### src/rtl/sram_l1veri_denetleyici_pkg.sv
// Shared types and helpers for the L1 data SRAM controller.
// Widths here are the defaults used by the controller parameters.
package l1veri_pkg;

  localparam int L1_ADDR_W   = 8;
  localparam int L1_DATA_W   = 32;
  localparam int SRAM_WORD_W = L1_DATA_W + 1;
  localparam int PARITY_BIT  = L1_DATA_W;

  typedef enum logic [2:0] {
    CLEAR  = 3'd0,
    IDLE   = 3'd1,
    ACCESS = 3'd2,
    WAIT   = 3'd3,
    RESP   = 3'd4
  } l1_state_e;

  // Parity bit stored alongside the data so the full SRAM word has even parity.
  function automatic logic parity_gen(input logic [L1_DATA_W-1:0] data);
    return ^data;
  endfunction

endpackage

### src/rtl/sram_l1veri_denetleyici.sv
// L1 data SRAM initiator: request stream to macro cycles, parity on writes and reads,
// optional zero-fill of the whole array after reset.
//
// state  | meaning
// CLEAR  | sweeping zeros into every word, requests held off
// IDLE   | ready for one request
// ACCESS | macro samples the registered command this cycle
// WAIT   | read data arrives from the macro, captured on exit
// RESP   | read response held until consumed
module sram_l1veri_denetleyici
  import l1veri_pkg::*;
#(
  parameter int ADDR_WIDTH     = L1_ADDR_W,
  parameter int DATA_WIDTH     = L1_DATA_W,
  parameter int CLEAR_ON_RESET = 1
) (
  input  logic                  clk_i,
  input  logic                  rstn_i,
  input  logic                  req_valid_i,
  output logic                  req_ready_o,
  input  logic                  req_write_i,
  input  logic [ADDR_WIDTH-1:0] req_addr_i,
  input  logic [DATA_WIDTH-1:0] req_wdata_i,
  output logic                  resp_valid_o,
  input  logic                  resp_ready_i,
  output logic [DATA_WIDTH-1:0] resp_rdata_o,
  output logic                  resp_parity_err_o,
  output logic                  init_done_o,
  output logic                  sram_csb_o,
  output logic                  sram_web_o,
  output logic [ADDR_WIDTH-1:0] sram_addr_o,
  output logic [DATA_WIDTH:0]   sram_din_o,
  input  logic [DATA_WIDTH:0]   sram_dout_i
);

  localparam int DEPTH = 1 << ADDR_WIDTH;
  localparam logic [ADDR_WIDTH:0] CNT_LAST = (ADDR_WIDTH+1)'(DEPTH - 1);
  localparam logic [ADDR_WIDTH:0] CNT_ONE  = (ADDR_WIDTH+1)'(1);

  l1_state_e             state;
  logic [ADDR_WIDTH:0]   clr_cnt;
  logic                  accept;

  assign accept = req_valid_i & req_ready_o;

  always_ff @(posedge clk_i) begin
    if (!rstn_i) begin
      state             <= (CLEAR_ON_RESET != 0) ? CLEAR : IDLE;
      clr_cnt           <= '0;
      req_ready_o       <= 1'b0;
      resp_valid_o      <= 1'b0;
      resp_rdata_o      <= '0;
      resp_parity_err_o <= 1'b0;
      init_done_o       <= 1'b0;
      sram_csb_o        <= 1'b1;
      sram_web_o        <= 1'b1;
      sram_addr_o       <= '0;
      sram_din_o        <= '0;
    end else begin
      unique case (state)
        CLEAR: begin
          sram_csb_o  <= 1'b0;
          sram_web_o  <= 1'b0;
          sram_din_o  <= '0;
          sram_addr_o <= clr_cnt[ADDR_WIDTH-1:0];
          clr_cnt     <= clr_cnt + CNT_ONE;
          if (clr_cnt == CNT_LAST) begin
            state       <= IDLE;
            init_done_o <= 1'b1;
            req_ready_o <= 1'b1;
          end
        end
        IDLE: begin
          // The last clear write is sampled by the macro on this edge, so a new
          // command may be registered at the same time.
          init_done_o <= 1'b1;
          sram_csb_o  <= 1'b1;
          sram_web_o  <= 1'b1;
          if (accept) begin
            sram_csb_o  <= 1'b0;
            sram_web_o  <= ~req_write_i;
            sram_addr_o <= req_addr_i;
            sram_din_o  <= {parity_gen(req_wdata_i), req_wdata_i};
            req_ready_o <= 1'b0;
            state       <= ACCESS;
          end else begin
            req_ready_o <= 1'b1;
          end
        end
        ACCESS: begin
          sram_csb_o <= 1'b1;
          sram_web_o <= 1'b1;
          if (!sram_web_o) begin
            req_ready_o <= 1'b1;
            state       <= IDLE;
          end else begin
            state <= WAIT;
          end
        end
        WAIT: begin
          // Macro output is only valid up to this edge.
          resp_rdata_o      <= sram_dout_i[DATA_WIDTH-1:0];
          resp_parity_err_o <= ^sram_dout_i;
          resp_valid_o      <= 1'b1;
          state             <= RESP;
        end
        RESP: begin
          if (resp_ready_i) begin
            resp_valid_o <= 1'b0;
            req_ready_o  <= 1'b1;
            state        <= IDLE;
          end
        end
        default: begin
          state <= IDLE;
        end
      endcase
    end
  end

endmodule
### config.mk
export PLATFORM = asap7
export DESIGN_NAME = sram_l1veri_denetleyici
export DESIGN_NICKNAME = d
export VERILOG_FILES = /design/src/rtl/sram_l1veri_denetleyici_pkg.sv /design/src/rtl/sram_l1veri_denetleyici.sv
export SDC_FILE = /design/constraint.sdc
export NUM_CORES = 1
export LEC_CHECK = 0
export BUFFER_PORTS_ARGS = -buffer_cell BUFx2_ASAP7_75t_R
export CORE_UTILIZATION = 50
export CORNER = BC
export CTS_BUF_LIST = BUFx8_ASAP7_75t_R
export CTS_CLUSTER_SIZE = 14
export DETAILED_ROUTE_END_ITERATION = 8
export MAX_ROUTING_LAYER = M5
export PLACE_DENSITY = 0.74
export SYNTH_ARGS = -nofsm -noshare
export SYNTH_HDL_FRONTEND = slang
export SYNTH_SLANG_ARGS = --single-unit
### constraint.sdc
# times in ps, capacitances in fF
create_clock -name clk_i -period 540 [get_ports clk_i]
set_input_delay 54 -clock clk_i [delete_from_list [all_inputs] [get_ports clk_i]]
set_output_delay 54 -clock clk_i [all_outputs]
set_load 3 [all_outputs]
Word level (Yosys, flattened, before mapping)
Index checks and enable logic that the tools add are counted.
{ "classes": {"add_sub_neg": 1, "eq_ne": 9, "mux": 20, "bitwise": 2, "n_reduce_logical": 12} }
{ "op_table": {"columns": ["cell", "n"], "rows": [
  ["case mux 33 bit (2 select lines)", 1],
  ["2-to-1 mux 33 bit", 1],
  ["parity 33 bit", 1],
  ["parity 32 bit", 1],
  ["case mux 8 bit (2 select lines)", 1],
  ["case mux 3 bit (5 select lines)", 1],
  ["adder 9 x 1 -> 9 bit, second input constant", 1],
  ["equality test 9 x 8 -> 1 bit, second input constant", 1],
  ["2-to-1 mux 3 bit", 3],
  ["2-to-1 mux 8 bit", 1],
  ["!= test 2 bit, second input constant", 4],
  ["equality test 3 x 2 -> 1 bit, second input constant", 2],
  ["2-to-1 mux 1 bit", 6],
  ["case mux 1 bit (3 select lines)", 2],
  ["AND reduction 2 bit", 3],
  ["case mux 1 bit (2 select lines)", 2],
  ["case mux 1 bit (4 select lines)", 1],
  ["AND reduction 4 bit", 1],
  ["nonzero test 2 bit", 2],
  ["nonzero test 4 bit", 1],
  ["equality test 3 x 1 -> 1 bit, second input constant", 1],
  ["equality test 3 bit, second input constant", 1],
  ["logical NOT 3 bit", 1],
  ["AND reduction 3 bit", 1],
  ["4 further kinds", 4]
]} }
{ "word_totals": {"register_bits": 91, "inputBits": 78, "output_inout_bits": 79, "wordCells": 55} }

Logic depth before layout (Yosys ltp)
{ "depth": {"depth_word": 3, "depth_mapped": 8, "depth_no_buf": 7} }

Worst setup path after synthesis
Ideal clock, no wire load.
{ "synth_timing": {"kind": "reg-to-reg", "start": "reg state[1]", "end": "reg clr_cnt[7]", "setup_ps": 15.2, "t_arrival_ps": 206.5, "slack_ps": 318.3, "stages_incl_launch_ff": 8, "synth_period_minus_slack_ps": 221.7, "path_cell_list": "DFFHQNx1 -> NAND2x1 -> OR3x2 -> OR2x6 -> OR3x2 -> OR4x1 -> NAND2x1 -> AND3x2"} }
{ "synth_between": {"elab_chain_cells": 1} }
{ "synth_lines": {"columns": ["element", "line_no", "source"], "rows": [
  ["from (decl)", "sram_l1veri_denetleyici.sv:40", "l1_state_e state;"],
  ["from (signal assigned)", "sram_l1veri_denetleyici.sv:48", "state <= (CLEAR_ON_RESET != 0) ? CLEAR : IDLE;"],
  ["logical NOT 3 bit", "sram_l1veri_denetleyici.sv:60", "unique case (state)"],
  ["to (signal assigned)", "sram_l1veri_denetleyici.sv:66", "clr_cnt <= clr_cnt + CNT_ONE;"],
  ["to (decl)", "sram_l1veri_denetleyici.sv:41", "logic [ADDR_WIDTH:0] clr_cnt;"]
]} }
No other way between the ends.
A chain may end at the register's enable or synchronous reset.

Worst setup path after layout
{ "layout_timing": {"start": "reg state[0]", "end": "reg resp_parity_err_o"} }
{ "layout_between": {"elab_chain_cells": 1} }
{ "layout_lines": {"columns": ["element", "line_no", "source"], "rows": [
  ["equality test 3 x 2 -> 1 bit", "sram_l1veri_denetleyici.sv:60", null],
  ["to (signal assigned)", "sram_l1veri_denetleyici.sv:103", "resp_parity_err_o <= ^sram_dout_i;"],
  ["to (decl)", "sram_l1veri_denetleyici.sv:27", "output logic resp_parity_err_o,"]
]} }
No other way between the ends.

==> insert_results.sql <==
INSERT INTO impl_metrics (metric_group, metric, value, unit) VALUES
('power', 'power.switching_fraction', '0.222', ''),
('logic_synthesis', 'post_synth_most_frequent_cells', 'DFFHQNx1_ASAP7_75t_R (91), INVx1_ASAP7_75t_R (85), XNOR2x2_ASAP7_75t_R (54)', ''),
('sta', 'actual_slew_at_the_worst_max_slew_pin', '245', 'ps'),
('clock_network', 'cts_inserted_buffers', '9', ''),
('sta', 'finalHoldViolCount', '0', ''),
('worst_hold_path', 'hold_path.class', 'in -> reg', ''),
('drt', 'drt-pass1-iter-count', '3', ''),
('floorplanning', 'chipHeight', '13.5', 'um'),
('sta', 'layout_worst_path_cycle_share', '0.638', ''),
('power', 'p_clk_frac', '0.335', ''),
('power', 'power.ir.vdd_worst', '2.43', 'mV'),
('clock_network', 'ctsResizeCount', '0', ''),
('flow_run', 'maxCapViolCount', '0', ''),
('clock_network', 'cts.sink_count', '91', ''),
('floorplanning', 'floorplan.initialDensity', '0.508', ''),
('drt', 'drc', '0', ''),
('floorplanning', 'die_area', '182', 'um2'),
('critical_path', 'crit_required', '579', 'ps'),
('floorplanning', 'num_io_pins', '157', ''),
('sta', 'finalHoldWorstSlack', '33.2', 'ps'),
('layout', 'post_route_cells_drive_above_1_share', '0.511', ''),
('layout', 'flow.area_growth_from_synthesis', '20.5', '%'),
('critical_path', 'cpMaxStageDelayCell', 'NAND2x1_ASAP7_75t_R', ''),
('power', 'p_seq_frac', '0.467', ''),
('layout', 'nNetsFinal', '712', ''),
('logic_synthesis', 'synth.largest_area_cell', 'DFFHQNx1_ASAP7_75t_R', ''),
('logic_synthesis', 'avgSynthCellArea', '0.132', 'um2'),
('logic_synthesis', 'post_synth_instance_area', '65.9', 'um2'),
('drt', 'drt-vias-per-instance', '6.67', ''),
('power', 'power.share.combinational', '0.198', ''),
('sta', 'finalClockSkew', '2.62', 'ps'),
('clock_network', 'holdBufCountCts', '0', ''),
('sta', 'maxSlewHeadroom', '0.234', ''),
('logic_synthesis', 'dominant_register_cell_in_the_synthesized_netlist', 'DFFHQNx1_ASAP7_75t_R', ''),
('sta', 'finish_stage_setup_viols', '0', ''),
('drt', 'routed_wirelength', '1340', 'um'),
('clock_network', 'clock_tree.root_cell', 'BUFx8_ASAP7_75t_R', ''),
('logic_synthesis', 'synthesis.yosys.warnings', '1', ''),
('grt', 'grt_pass1_vias', '4701', ''),
('logic_synthesis', 'synth-seq-area-share', '0.403', ''),
('logic_synthesis', 'yosys.cell_count.top_type', 'DFFHQNx1_ASAP7_75t_R', ''),
('outcome', 'run_status', 'finished clean', ''),
('power', 'power_switching', '124', 'uW'),
('power', 'p_int', '433', 'uW'),
('power', 'total_power', '556', 'uW'),
('floorplanning', 'rows', '42', ''),
('critical_path', 'maximum_fanout_along_the_worst_path', '36', ''),
('drt', 'routed-wl-m4', '97', 'um'),
('clock_network', 'clk_pin_slew', '12', 'ps'),
('drt', 'dr_total_vias', '4813', ''),
('layout', 'insertedDiodeCount', '0', ''),
('logic_synthesis', 'yosys_register_bits', '91', ''),
('critical_path', 'critical_path_s_largest_stage_delay', '128', 'ps'),
('logic_synthesis', 'post-synth-top-area-fraction', '0.403', ''),
('clock_network', 'clk_latency', '41', 'ps'),
('sta', 'slew_viol_final', '0', ''),
('sta', 'final.setup.tns', '0', 'ps'),
('critical_path', 'critical_path.endpoint_type', 'register', ''),
('grt', 'total_track_usage', '0.116', ''),
('critical_path', 'worstPathBufferInverterCount', '0', ''),
('floorplanning', 'core_area', '130', 'um2'),
('critical_path', 'data_arrival_time_of_the_critical_path', '384', 'ps'),
('sta', 'setup_repair_after_global_routing_missed_its_margin', 'no', ''),
('power', 'power-per-cell-area', '7000', 'nW/um2'),
('clock_network', 'cts_tree', 'done', ''),
('sta', 'fmaxAchievable', '2900', 'MHz'),
('power', 'power.leakage', '0.0568', 'uW'),
('placement', 'place_hpwl', '965', 'um'),
('clock_network', 'clock_h_tree_levels', '3', ''),
('logic_synthesis', 'synthesis.nets', '579', ''),
('grt', 'globalRoute.totalOverflow', '0', '');
## metal layers
layer  up-vias  GRT usage
M4         110     0.0245
M7           -          -
M5           0     0.0487
M2        2513      0.191
M1        1921          -
M3         269      0.174
M6           0          -
## sequential cells by signal, indices dropped and copies added (netlist names)
register and flops:
sram_din_o 33, resp_rdata_o 32, clr_cnt 9, sram_addr_o 8
state 3, init_done_o 1, req_ready_o 1, resp_parity_err_o 1
resp_valid_o 1, sram_csb_o 1, sram_web_o 1
## power groups by stage
stage,Sequential [uW],Combinational (uW),Clock [uW]
3_3_place_gp,268,109,0
4_1_cts,260,111,189
3_5_place_dp,268,110,0
6_report,260,110,187
5_1_grt,260,114,196
2_1_floorplan,268,88.3,0
## cell families after synthesis
family / count (synthesis) / share of synthesized area
flops: 91 / 0.403
compound gates: 130 / 0.213
xor+xnor: 65 / 0.158
simple gates: 95 / 0.129
buf+inv: 120 / 0.0965
## worst paths after layout
path,from,endpoint,slack [ps],cells after the start
setup / recovery,state[0],resp_parity_err_o,196,5
hold / removal,resp_ready_i,state[2],33,3
setup reg to reg,state[0],resp_parity_err_o,196,5
hold reg to reg,req_ready_o,req_ready_o,40,1
## worst register-to-register path: cells and delay by family (launching register included)
| kind | cells | stage delay [ps] |
|---|---|---|
| flops | 1 | 65 |
| simple gates | 5 | 278 |
## through the flow
step                      area [um2]   util  cells  setup slack, ps
after floorplan                 65.9      -    501              318
after global placement          77.2  0.594    707              199
after detailed placement        77.2  0.594    707              193
after CTS                       79.4  0.612    722              197
after global routing            79.4  0.612    722              180
final                           79.4  0.612    722              196
## layout make-up
type                       count  area [um2]  share of cell area
clock inverter                 3       0.160             0.00202
clock buffer                  12        2.10              0.0264
multi-input combinational    290        33.0               0.415
tap                           84        2.45              0.0308
timing repair buffer         156        11.4               0.143
inverter                      86        3.81              0.0479
sequential                    91        26.5               0.334
## cell usage in the layout (no fill, tap or decap), drive strengths merged, types with 3 or more instances in the layout
cell    Yosys  final
XNOR2      55     55
BUF        34    168
INV        86     89
OA21        4      4
OAI21       5      5
OR3         8      8
DFFHQN     91     91
NOR2       11     11
NAND2      19     19
AND2       39     39
AND3       11     11
OR2         3      3
XOR2       10     10
AO21       42     42
OA211      42     42
AO32       33     33
(Power assumes the default switching activity.)
